--- src/rtl/alu_operand_stage_pkg.sv ---
// Shared processor definitions: ALU opcodes and operand-stage FSM state encoding.
package alu_operand_stage_pkg;

   localparam int unsigned OpWidth = 3;

   localparam logic [OpWidth-1:0] OpAdd    = 3'b000;
   localparam logic [OpWidth-1:0] OpSub    = 3'b001;
   localparam logic [OpWidth-1:0] OpMul    = 3'b010;
   localparam logic [OpWidth-1:0] OpPassA  = 3'b011;
   localparam logic [OpWidth-1:0] OpPassB  = 3'b100;
   localparam logic [OpWidth-1:0] OpClear  = 3'b101;
   localparam logic [OpWidth-1:0] OpFinish = 3'b110;
   localparam logic [OpWidth-1:0] OpNop    = 3'b111;

   typedef enum logic [1:0] {
      StIdle = 2'b00,
      StExec = 2'b01,
      StDone = 2'b10,
      StHalt = 2'b11
   } state_e;

endpackage

--- src/rtl/operand_bank.sv ---
// Operand register bank: one synchronous write port, one combinational read port.
module operand_bank #(
   parameter int unsigned DATA_LEN = 16,
   parameter int unsigned REG_CNT  = 8
) (
   input  logic                       clk_i,
   input  logic                       rst_ni,
   input  logic                       wr_en_i,
   input  logic [$clog2(REG_CNT)-1:0] wr_addr_i,
   input  logic [DATA_LEN-1:0]        wr_data_i,
   input  logic [$clog2(REG_CNT)-1:0] rd_addr_i,
   output logic [DATA_LEN-1:0]        rd_data_o
);

   logic [DATA_LEN-1:0] mem_q [REG_CNT];

   always_ff @(posedge clk_i) begin
      if (!rst_ni) begin
         for (int i = 0; i < int'(REG_CNT); i++) begin
            mem_q[i] <= '0;
         end
      end else if (wr_en_i) begin
         mem_q[wr_addr_i] <= wr_data_i;
      end
   end

   // Reads see pre-edge contents, so a same-edge write is never bypassed.
   assign rd_data_o = mem_q[rd_addr_i];

endmodule

--- src/rtl/alu_operand_stage.sv ---
// Operand stage: latches opcode and bank operand, holds them for the ALU, captures the result.
module alu_operand_stage
   import alu_operand_stage_pkg::*;
#(
   parameter int unsigned ALU_SIG_LEN = 3,
   parameter int unsigned DATA_LEN    = 16,
   parameter int unsigned REG_CNT     = 8
) (
   input  logic                       clk_i,
   input  logic                       rst_ni,
   input  logic                       req_valid_i,
   output logic                       req_ready_o,
   input  logic [ALU_SIG_LEN-1:0]     req_op_i,
   input  logic [$clog2(REG_CNT)-1:0] req_reg_i,
   input  logic                       wr_en_i,
   input  logic [$clog2(REG_CNT)-1:0] wr_addr_i,
   input  logic [DATA_LEN-1:0]        wr_data_i,
   output logic [DATA_LEN-1:0]        alu_a_o,
   output logic [DATA_LEN-1:0]        alu_b_o,
   output logic [ALU_SIG_LEN-1:0]     alu_sel_o,
   input  logic [DATA_LEN-1:0]        alu_out_i,
   output logic [DATA_LEN-1:0]        ac_o,
   output logic                       z_flag_o,
   output logic                       done_o,
   output logic                       halted_o
);

   state_e                 state_q, state_d;
   logic [DATA_LEN-1:0]    ac_q, ac_d;
   logic                   z_q, z_d;
   logic [DATA_LEN-1:0]    alu_b_q, alu_b_d;
   logic [ALU_SIG_LEN-1:0] alu_sel_q, alu_sel_d;
   logic [DATA_LEN-1:0]    bank_rd_data;

   operand_bank #(
      .DATA_LEN (DATA_LEN),
      .REG_CNT  (REG_CNT)
   ) u_bank (
      .clk_i     (clk_i),
      .rst_ni    (rst_ni),
      .wr_en_i   (wr_en_i),
      .wr_addr_i (wr_addr_i),
      .wr_data_i (wr_data_i),
      .rd_addr_i (req_reg_i),
      .rd_data_o (bank_rd_data)
   );

   always_comb begin
      state_d   = state_q;
      ac_d      = ac_q;
      z_d       = z_q;
      alu_b_d   = alu_b_q;
      alu_sel_d = alu_sel_q;
      unique case (state_q)
         StIdle: begin
            if (req_valid_i) begin
               alu_sel_d = req_op_i;
               alu_b_d   = bank_rd_data;
               state_d   = StExec;
            end
         end
         StExec: begin
            case (alu_sel_q)
               ALU_SIG_LEN'(OpAdd), ALU_SIG_LEN'(OpSub): begin
                  ac_d = alu_out_i;
                  z_d  = (alu_out_i == '0);
               end
               ALU_SIG_LEN'(OpMul), ALU_SIG_LEN'(OpPassA), ALU_SIG_LEN'(OpPassB): begin
                  ac_d = alu_out_i;
               end
               ALU_SIG_LEN'(OpClear): ac_d = '0;
               default: ;
            endcase
            state_d = StDone;
         end
         StDone: begin
            state_d = (alu_sel_q == ALU_SIG_LEN'(OpFinish)) ? StHalt : StIdle;
         end
         StHalt: state_d = StHalt;
         default: state_d = StIdle;
      endcase
   end

   always_ff @(posedge clk_i) begin
      if (!rst_ni) begin
         state_q   <= StIdle;
         ac_q      <= '0;
         z_q       <= 1'b0;
         alu_b_q   <= '0;
         alu_sel_q <= ALU_SIG_LEN'(OpPassA);
      end else begin
         state_q   <= state_d;
         ac_q      <= ac_d;
         z_q       <= z_d;
         alu_b_q   <= alu_b_d;
         alu_sel_q <= alu_sel_d;
      end
   end

   assign req_ready_o = (state_q == StIdle);
   assign done_o      = (state_q == StDone);
   assign halted_o    = (state_q == StHalt);
   assign alu_a_o     = ac_q;
   assign alu_b_o     = alu_b_q;
   assign alu_sel_o   = alu_sel_q;
   assign ac_o        = ac_q;
   assign z_flag_o    = z_q;

endmodule

--- config.mk ---
export PLATFORM = ihp-sg13g2
export DESIGN_NAME = alu_operand_stage
export DESIGN_NICKNAME = d
export VERILOG_FILES = /design/src/rtl/alu_operand_stage_pkg.sv /design/src/rtl/operand_bank.sv /design/src/rtl/alu_operand_stage.sv
export SDC_FILE = /design/constraint.sdc
export NUM_CORES = 1
export LEC_CHECK = 0
export ABC_AREA = 1
export ABC_CLOCK_PERIOD_IN_PS = 1700
export BUFFER_PORTS_ARGS = -buffer_cell sg13g2_buf_1
export CAP_MARGIN = 20
export CORE_ASPECT_RATIO = 0.6
export CORE_MARGIN = 20
export CORE_UTILIZATION = 60
export CTS_CLUSTER_SIZE = 7
export DETAILED_ROUTE_END_ITERATION = 6
export PLACE_DENSITY = 0.84
export SLEW_MARGIN = 5
export SYNTH_ARGS = -nofsm -noshare
export SYNTH_HDL_FRONTEND = slang
export SYNTH_SLANG_ARGS = --single-unit
--- constraint.sdc ---
create_clock -name clk_i -period 1.7 [get_ports clk_i]
set_clock_uncertainty 0.05 [all_clocks]
set_input_delay 0 -clock clk_i [delete_from_list [all_inputs] [get_ports clk_i]]
set_output_delay 0 -clock clk_i [all_outputs]
set_load 0.01 [all_outputs]
==> results of run 1 <==
[cells by family (layout without fill, tap and decap cells)]
kind of cell / after synthesis / in the layout
other: 1 / 166
AO/OA/AOI/OAI: 192 / 192
AND/OR/NAND/NOR: 441 / 441
flip-flops: 166 / 166
buffers and inverters: 177 / 394
[registers in the layout, indices dropped and copies added (netlist names)]
signal        flops
state_q           2
alu_b_o          16
alu_sel_o         3
ac_o             16
z_flag_o          1
u_bank.mem_q    128
[per-stage QoR]
step	instance area (um2)	worst slack, ns
detailed placement	16600	0.167
global route	18900	0.0500
CTS	18900	0.132
global placement	16600	0.191
floorplan	16000	0.705
finish	18900	0.0991
[cells in the mapped netlist, types with 2 or more instances]
| cell | number |
|---|---|
| sg13g2_inv_1 | 105 |
| sg13g2_buf_4 | 17 |
| sg13g2_dfrbpq_1 | 166 |
| sg13g2_nor2b_1 | 16 |
| sg13g2_buf_8 | 4 |
| sg13g2_a22oi_1 | 16 |
| sg13g2_buf_2 | 16 |
| sg13g2_nor2_1 | 44 |
| sg13g2_nand3_1 | 82 |
| sg13g2_a21oi_1 | 36 |
| sg13g2_nor2b_2 | 3 |
| sg13g2_o21ai_1 | 131 |
| sg13g2_nand2_2 | 9 |
| sg13g2_a21oi_2 | 9 |
| sg13g2_nor3_1 | 5 |
| sg13g2_and3_1 | 2 |
| sg13g2_buf_1 | 32 |
| sg13g2_inv_2 | 2 |
| sg13g2_nand2b_1 | 32 |
| sg13g2_nand2_1 | 246 |
[worst max-delay path: stages]
cell and delay, ns:
sg13g2_dlygate4sd3_1 0.37, sg13g2_buf_1 0.09, sg13g2_nor2_1 0.10, sg13g2_nand2_1 0.10
sg13g2_nor4_2 0.14, sg13g2_dlygate4sd3_1 0.44, sg13g2_nand3_1 0.09, sg13g2_dlygate4sd3_1 0.41
sg13g2_a21oi_1 0.06
[timing repair]
| action | in CTS | in global routing |
|---|---|---|
| setup endpoints to repair | 0 | 5 |
| hold buffers | 49 | 0 |
| setup buffers | 0 | 2 |
| endpoints found under the hold margin | 154 | 0 |
| resized for setup | 0 | 2 |
[final cells by class]
cell class | instances | area [um2]
repair buffers | 231 | 2120
clock inverters | 6 | 32.7
multi-input cells | 633 | 5350
tie cells | 166 | 1200
clock buffers | 49 | 1500
flip-flops and latches | 166 | 8130
fillers | 923 | 4740
inverters | 108 | 597
[metal layers]
layer	global-route usage	vias up
Metal1	-	3834
Metal2	0.306	3683
Metal3	0.211	453
Metal4	0.0106	19
Metal5	0.00115	-
[where the power goes]
group	internal, mW	switching [mW]
combinational	0.246	0.480
sequential	5.45	0.0544
clock	2.80	1.38
[worst min path at each step]
stage                  from      endpoint  slack, ns  depth (start not counted)
6_report       req_reg_i[1]   alu_b_o[10]       0.02                          4
5_1_grt        req_reg_i[1]   alu_b_o[10]       0.05                          4
2_1_floorplan        rst_ni  alu_sel_o[2]       0.04                          2
3_3_place_gp   alu_out_i[3]       ac_o[3]       0.15                          3
3_5_place_dp   alu_out_i[0]       ac_o[0]       0.15                          3
4_1_cts        req_reg_i[1]   alu_b_o[10]     0.0001                          4
==> flow_summary.toml, run 1 <==
[outcome]
failing_checks = "fanout limit"
run_status = "finished, violations left"

[timing]
final_period_minus_worst_setup_slack_ns = 1.60
timing.hold.ws_ns = 0.0217
post-route-period-util = 0.942
setup-violations-final = 0
drv_fanout = 1
slew_headroom = 0.879
worst_margin_slew_ns = 0.303
fin_tns_setup_ns = 0
rsz0062_at_grt = "no"
finalHoldViolCount = 0
max_clock_freq_ghz = 0.625
final_report_max_slew_violation_count = 0

[floorplan]
die_boundary_width_um = 243
floorplan.die_area_mm2 = 0.0392
die_h_um = 162
tap_cell_instance_count = 0
initial_utilization = 0.624
floorplan.io_pins = 100
core_area_mm2 = 0.0237
floorplan_row_count = 31

[global_routing]
pin_count_of_the_biggest_net_entering_global_routing = 17
grt_pass1_wl_um = 58100
grt_antenna_before_repair = 0
grt_pass1_vias = 8057
globalRoute.totalOverflow = 0
track_usage = 0.129

[clock_tree]
numCtsBuffers = 49
clkSlewWorstSetupHoldPaths_ns = 0.03
numClockSinks = 166
clk_root_buffer_cell = "sg13g2_buf_8"
h-tree-depth = 5
clkLatencyLatePin_ns = 0.37
cts_tree = "built"
clk_path_buf_depth = 3

[detailed_routing]
num_vias = 7989
detail_route.first_pass.iterations = 4
wirelength_metal2_um = 18100
number_of_design_rule_violations_left_after_detail_routing = 0
detail_route.wirelength_um = 38200
route.antenna.remaining_nets = 0
metal3RoutedLength_um = 17000
vias_per_cell = 5.88
wire_per_inst_um = 28.1
drt_iter0_markers = 649
routed_length_on_metal4_um = 2970
top_metal_used = "Metal5"

[place]
gp_congestion = 0.470
hpwl_um = 25500
dp.cells = 1253
io_buffer_count = 99

[job]
number_of_max_cap_violations = 0

[yosys]
synth_compound_gate_area_share = 0.123
synth.largest_area_cell = "sg13g2_dfrbpq_1"
post_synthesis_register_bit_count = 166
post_synth_and_or_nand_nor_area_fraction = 0.237
ys.flop_type = "sg13g2_dfrbpq_1"
synth_comb_area_leader = "simple AND/OR/NAND/NOR gates"
synth_top_area_share = 0.550
synthesis.yosys.warnings = 1
synth_seq_area_share = 0.550
synthCells = 977
mappedNetlistArea_mm2 = 0.0148
syn_area_per_cell_um2 = 15.1
synthXorXnorAreaFrac = 0
ys_types = 24
yosys-mux-area-fraction = 0
netlist_top_cells_area = "sg13g2_dfrbpq_1 (55%), sg13g2_nand2_1 (12%), sg13g2_o21ai_1 (8.0%), sg13g2_nand3_1 (5.0%), sg13g2_inv_1 (3.9%)"

[worst_setup_path]
crit_path_start_kind = "input port"
worstRegToRegCells = 7
critPathCapture = "z_flag_o"
critical_path.reg2reg.startpoint = "state_q[0]"
critical_path.startpoint = "alu_out_i[9]"
timing.rr.end = "ac_o[1]"
worst-setup-path-type = "input port to flip-flop"
largest_driver_fanout_on_the_critical_path = 2
critical_path_arrival_ns = 1.80
end_kind = "flip-flop"
required_time_at_the_worst_slack_endpoint_ns = 1.89
ff2ff_setup_slack_ns = 0.17

[final_layout]
mostFrequentLayoutCells = "sg13g2_nand2_1 (245), sg13g2_buf_1 (181), sg13g2_dfrbpq_1 (166), sg13g2_tiehi (166), sg13g2_o21ai_1 (131)"
final_nets = 1400
area.growth.synth_to_final_pct = 28.1
insertedDiodeCount = 0
final_cells = 1359
layout.cells.most_common = "sg13g2_nand2_1"
final_util = 0.800
share_of_post_route_cells_with_drive_strength_above_1 = 0.0559

[min_path]
worst_hold_path_type = "input port to flip-flop"

[pwr]
static-leakage-power_nw = 430
power_density_mw_per_mm2 = 550
max-vdd-ir-drop_v = 0.00982
report.power.total_mw = 10.4
(Power assumes the default switching activity.)
==> inputs of run 2 (changes only) <==
- ABC_AREA: 1 -> unset
==> run 2 against run 1 <==
  * The run still ends with fanout limit unresolved
  * Critical path type unchanged
  * First-iteration DRC count is 25% lower
  * Wire length is 12% lower
  * Clock-buffer cell count stayed put
  * Highest routed layer unchanged
  * Largest power group unchanged
  * Flip-flop and latch count stayed put
  * Hold slack better by 0.0072 ns
==> flow_summary.toml, run 2 <==
[outcome]
run_status = "finished, violations left"
failing_checks = "fanout limit"

[worst_setup_path]
crit_path_start_kind = "input port"
crit_top_cell = "sg13g2_buf_1"
path_delay_family = "buffers and inverters"
end_kind = "flip-flop"
required_time_at_the_worst_slack_endpoint_ns = 1.90
critical_path_arrival_ns = 1.66
largest_driver_fanout_on_the_critical_path = 8
ff2ff_setup_slack_ns = 0.25
critPathSlowestCell = "sg13g2_dlygate4sd3_1"
cp_num_buf_inv = 6
critical_path.cell_chain = "dlygate4sd3_1 -> buf_1 -> buf_1 -> buf_1 -> buf_1 -> nand3_1 -> dlygate4sd3_1"
timing.rr.end = "alu_sel_o[1]"
critical_path.reg2reg.startpoint = "state_q[0]"
worstRegToRegCells = 6
cp_slowest_stage_delay_ns = 0.40
worst-setup-path-type = "input port to flip-flop"

[detailed_routing]
num_vias = 7049
route.antenna.remaining_nets = 0
metal3RoutedLength_um = 13600
number_of_design_rule_violations_left_after_detail_routing = 0
wire_per_inst_um = 28.3
detail_route.wirelength_um = 33600
vias_per_cell = 5.95
detail_route.first_pass.iterations = 5
drt_iter0_markers = 486
top_metal_used = "Metal5"
wirelength_metal2_um = 18100
routed_length_on_metal4_um = 1800

[global_routing]
grt_pass1_wl_um = 51800
pin_count_of_the_biggest_net_entering_global_routing = 17
grt_antenna_before_repair = 0
globalRoute.totalOverflow = 0
track_usage = 0.114
grt_pass1_vias = 7203

[job]
number_of_max_cap_violations = 0

[timing]
drv_fanout = 1
fin_tns_setup_ns = 0
slew_headroom = 0.870
max_clock_freq_ghz = 0.685
timing.hold.ws_ns = 0.0289
finalHoldViolCount = 0
final_period_minus_worst_setup_slack_ns = 1.46
worst_margin_slew_ns = 0.326
setup-violations-final = 0
final_report_max_slew_violation_count = 0
post-route-period-util = 0.858
rsz0062_at_grt = "no"

[yosys]
post_synthesis_register_bit_count = 166
synth_seq_area_share = 0.550
mappedNetlistArea_mm2 = 0.0148
netlist_top_cells_area = "sg13g2_dfrbpq_1 (55%), sg13g2_nand2_1 (11%), sg13g2_o21ai_1 (8.9%), sg13g2_mux4_1 (8.2%), sg13g2_buf_1 (2.3%)"
synthCells = 825
synth_most_common_cell = "sg13g2_nand2_1"
synth.largest_area_cell = "sg13g2_dfrbpq_1"
ys.flop_type = "sg13g2_dfrbpq_1"
synth.top_cells.by_count = "sg13g2_nand2_1 (216), sg13g2_dfrbpq_1 (166), sg13g2_o21ai_1 (145)"
syn_area_per_cell_um2 = 17.9
synthesis.yosys.warnings = 1
synth_top_area_share = 0.550
ys_types = 28

[final_layout]
fillerInstances = 927
summed_area_of_non_filler_cells_in_the_final_layout_mm2 = 0.0187
largest_register_ff_count = 128
registers.top_by_ff_count = "u_bank.mem_q"
final_nets = 1226
final_cells = 1185
share_of_post_route_cells_with_drive_strength_above_1 = 0.0717
area.growth.synth_to_final_pct = 26.5
mostFrequentLayoutCells = "sg13g2_nand2_1 (216), sg13g2_buf_1 (186), sg13g2_dfrbpq_1 (166), sg13g2_tiehi (166), sg13g2_o21ai_1 (145)"
layout.cells.most_common = "sg13g2_nand2_1"
insertedDiodeCount = 0

[clock_tree]
post_cts.repair.setup_buffers = 0
cts_tree = "built"
clk_path_buf_depth = 3
clkSlewWorstSetupHoldPaths_ns = 0.03
clk_root_buffer_cell = "sg13g2_buf_8"
clkLatencyLatePin_ns = 0.38
h-tree-depth = 5
numClockSinks = 166
numCtsBuffers = 49

[place]
dp.cells = 1088
hpwl_um = 22100
io_buffer_count = 99
gp_congestion = 0.477
post_dp_cell_area_mm2 = 0.0165

[floorplan]
tap_cell_instance_count = 0
die_h_um = 162
floorplan.die_area_mm2 = 0.0392
floorplan.io_pins = 100
core_area_mm2 = 0.0237
floorplan_row_count = 31
initial_utilization = 0.625
die_boundary_width_um = 243

[min_path]
whs_endpoint = "u_bank.mem_q[7][11]"
hold_start = "wr_addr_i[0]"
hold_path_depth = 5
worst_hold_path_type = "input port to flip-flop"

[pwr]
max-vdd-ir-drop_v = 0.0111
static-leakage-power_nw = 441
power_density_mw_per_mm2 = 550
## run 2: cell count changes in the layout (fill, tap and decap cells not counted), moves of 9 or more
cell,change
sg13g2_nor2b_1,+18
sg13g2_mux4_1,+32
sg13g2_a21oi_2,-9
sg13g2_nand3_1,-63
sg13g2_o21ai_1,+14
sg13g2_nand2b_1,-28
sg13g2_nor2_1,-41
sg13g2_nand2_1,-29
sg13g2_inv_1,-89
## run 2: tightest hold or removal path: cells and delay by family
family	cells	cell delay (ns)
and+or+nand+nor	3	0.29
AOI/OAI and AO/OA	1	0.04
buffers and inverters	1	0.07
## run 2: area by class of cell
| type | instances | area [um2] | share of cell area |
|---|---|---|---|
| multi-input combinational | 543 | 5590 | 0.299 |
| inverter | 16 | 87.1 | 0.00465 |
| timing repair buffer | 239 | 2160 | 0.115 |
| clock inverter | 6 | 32.7 | 0.00175 |
| tie | 166 | 1200 | 0.0644 |
| sequential | 166 | 8130 | 0.435 |
| clock buffer | 49 | 1500 | 0.0804 |
## run 2: how the worst max path moves through the flow
stage / from / to / slack, ns / cells after the start
after global placement: rst_ni / alu_b_o[3] / 0.43 / 8
after CTS: state_q[0] / alu_sel_o[1] / 0.07 / 6
final: rst_ni / alu_sel_o[1] / 0.24 / 7
after global routing: state_q[0] / alu_sel_o[1] / 0.15 / 6
after detailed placement: rst_ni / alu_b_o[3] / 0.38 / 8
after floorplan: state_q[1] / ac_o[10] / 0.74 / 6
## run 2: per-layer routing
layer   GRT usage  vias up
Metal5          0        -
Metal4    0.00851        5
Metal3      0.164      258
Metal2      0.302     3301
Metal1          -     3485
## run 2: logic make-up (layout without fill, tap and decap cells)
logic type / count (synthesis) / after routing / share of synthesized area
buffers and inverters: 115 / 310 / 0.0721
AOI/OAI and AO/OA: 195 / 195 / 0.122
and+or+nand+nor: 314 / 314 / 0.171
DFF: 166 / 166 / 0.550
muxes: 34 / 34 / 0.0849
other: 1 / 166 / 0.000491
## run 2: power breakdown
part | switching [mW] | internal [mW]
clock network | 1.39 | 2.80
registers | 0.0526 | 5.44
logic | 0.348 | 0.267
total | 1.79 | 8.51
## run 2: stage by stage
stage	power, mW	util	setup WS (ns)
CTS	10.2	0.790	0.0727
detailed placement	6.05	0.696	0.376
floorplan	5.91	-	0.741
global route	10.5	0.790	0.146
global placement	6.04	0.696	0.428
finish	10.3	0.790	0.241
## run 2: repair_timing
action,in CTS,in global routing
hold endpoints to repair,149,0
setup endpoints to repair,0,1
gates resized for setup,0,1
hold buffers,42,0
==> inputs of run 3 (changes only) <==
--- a/config.mk
+++ b/config.mk
@@ -8,7 +8,5 @@
 export ABC_CLOCK_PERIOD_IN_PS = 1700
 export BUFFER_PORTS_ARGS = -buffer_cell sg13g2_buf_1
-export CAP_MARGIN = 20
 export CORE_ASPECT_RATIO = 0.6
-export CORE_MARGIN = 20
 export CORE_UTILIZATION = 60
 export CTS_CLUSTER_SIZE = 7
==> constraint.sdc (replaced) <==
create_clock -name clk_i -period 1.7 [get_ports clk_i]
set_clock_uncertainty 0.05 [all_clocks]
set_input_delay 0.255 -clock clk_i [delete_from_list [all_inputs] [get_ports clk_i]]
set_output_delay 0.255 -clock clk_i [all_outputs]
set_load 0.01 [all_outputs]
==> run 3 against run 2 <==
  * The flow still finishes with violations (fanout limit)
  * Clock-buffer cell count did not move
  * Via count fell by 6.5%
  * Core utilization fell by 2.7 points
  * Sequential share of layout area rose by 1.5 points
  * Critical endpoint is now alu_b_o[6]
  * Largest cell class unchanged
==> flow_summary.toml, run 3 (synthesis gave the netlist of run 2 again) <==
[clock_tree]
post_cts.repair.setup_buffers = 0
cts_tree = "built"
cts-resized-gates = 0
numCtsBuffers = 49
clk_path_buf_depth = 3
clkSlewWorstSetupHoldPaths_ns = 0.03
clkLatencyLatePin_ns = 0.38
cts-hold-fix-buffers = 0
clk_root_buffer_cell = "sg13g2_buf_8"
numClockSinks = 166
h-tree-depth = 5

[floorplan]
floorplan.io_pins = 100
floorplan.die_area_mm2 = 0.0372
initial_utilization = 0.625
tap_cell_instance_count = 0
core_area_mm2 = 0.0237
die_h_um = 157
floorplan_row_count = 31
die_boundary_width_um = 238

[timing]
rsz0062_at_grt = "no"
final_period_minus_worst_setup_slack_ns = 1.28
slew_headroom = 0.838
setup-violations-final = 0
timing.hold.ws_ns = 0.0274
final_report_max_slew_violation_count = 0
post-route-period-util = 0.755
finalHoldViolCount = 0
worst_margin_slew_ns = 0.407
max_clock_freq_ghz = 0.779
fin_tns_setup_ns = 0
drv_fanout = 1

[worst_setup_path]
largest_driver_fanout_on_the_critical_path = 8
worstRegToRegCells = 5
critical_path.reg2reg.startpoint = "state_q[0]"
cp_slowest_stage_delay_ns = 0.37
critical_path.startpoint = "state_q[0]"
ff2ff_setup_slack_ns = 0.42
worst-setup-path-type = "flip-flop to flip-flop"
critPathSlowestCell = "sg13g2_nor2b_1"
critical_path_depth = 5
cp_num_buf_inv = 1
crit_path_start_kind = "flip-flop"
timing.rr.end = "alu_b_o[6]"
required_time_at_the_worst_slack_endpoint_ns = 1.89
critPathCapture = "alu_b_o[6]"
end_kind = "flip-flop"
critical_path_arrival_ns = 1.47
path_delay_family = "simple AND/OR/NAND/NOR gates"
critical_path.cell_chain = "nor2b_2 -> nor2b_1 -> buf_1 -> o21ai_1 -> a21oi_1"

[place]
io_buffer_count = 99
hpwl_um = 21500
dp.cells = 1089
gp_congestion = 0.486

[job]
number_of_max_cap_violations = 0

[final_layout]
mostFrequentLayoutCells = "sg13g2_nand2_1 (216), sg13g2_buf_1 (184), sg13g2_dfrbpq_1 (166), sg13g2_tiehi (166), sg13g2_o21ai_1 (145)"
final_cells = 1144
share_of_post_route_cells_with_drive_strength_above_1 = 0.0760
insertedDiodeCount = 0
registers.top_by_ff_count = "u_bank.mem_q"
area.growth.synth_to_final_pct = 22.3
final_nets = 1185
layout.cells.most_common = "sg13g2_nand2_1"
largest_register_ff_count = 128

[outcome]
run_status = "finished, violations left"
failing_checks = "fanout limit"

[detailed_routing]
detail_route.wirelength_um = 30300
number_of_design_rule_violations_left_after_detail_routing = 0
vias_per_cell = 5.76
num_vias = 6593
route.antenna.remaining_nets = 0
detail_route.first_pass.iterations = 4
wire_per_inst_um = 26.5
drt_iter0_markers = 459

[min_path]
worst_hold_path_type = "input port to flip-flop"

[pwr]
power_density_mw_per_mm2 = 560
static-leakage-power_nw = 472
max-vdd-ir-drop_v = 0.0155
report.power.total_mw = 10.1

[global_routing]
globalRoute.totalOverflow = 0
grt_antenna_before_repair = 0
grt_pass1_wl_um = 46700
grt_pass1_vias = 6605
track_usage = 0.108
pin_count_of_the_biggest_net_entering_global_routing = 17
-- run 3: worst register-to-register path, stage delays in order (launching register included) --
cell             delay [ns]
sg13g2_dfrbpq_1        0.23
sg13g2_nor2b_2         0.09
sg13g2_nor2b_1         0.37
sg13g2_buf_1           0.24
sg13g2_o21ai_1         0.09
sg13g2_a21oi_1         0.08
-- run 3: worst min-delay path by stage --
stage | cells past startpoint | startpoint | end | slack, ns
floorplan | 2 | u_bank.mem_q[1][0] | u_bank.mem_q[1][0] | 0.22
global placement | 2 | u_bank.mem_q[1][8] | u_bank.mem_q[1][8] | 0.22
detailed placement | 2 | u_bank.mem_q[1][0] | u_bank.mem_q[1][0] | 0.23
CTS | 3 | alu_out_i[1] | ac_o[1] | 0.008
global route | 3 | alu_out_i[1] | ac_o[1] | 0.004
finish | 3 | alu_out_i[1] | ac_o[1] | 0.03
-- run 3: final cells by class --
| type | count | area [um2] |
|---|---|---|
| timing repair buffer | 198 | 1540 |
| multi-input combinational | 543 | 5580 |
| inverter | 16 | 87.1 |
| fill | 939 | 5600 |
| sequential | 166 | 8130 |
| clock buffer | 49 | 1500 |
| tie | 166 | 1200 |
| clock inverter | 6 | 32.7 |
-- run 3: per-stage QoR --
step	instance area, um2	setup WS [ns]	utilization
finish	18100	0.417	0.764
global route	18100	0.257	0.764
CTS	18100	0.371	0.764
detailed placement	16500	0.199	0.699
global placement	16500	0.249	0.699
floorplan	16000	0.611	-
-- run 3: report_power, final --
group / switching (mW) / internal (mW) / total, mW
clock network: 1.29 / 2.80 / 4.09
logic: 0.322 / 0.217 / 0.540
registers: 0.0475 / 5.44 / 5.49
total: 1.66 / 8.46 / 10.1
-- run 3: routing by layer --
layer   share of wire  up-vias  track usage  wire length [um]
Metal1              -     3400            -                 -
Metal2           0.53     2988        0.283             16200
Metal3           0.42      203        0.163             12900
Metal4          0.040        2      0.00328              1210
Metal5        0.00096        -            0                29
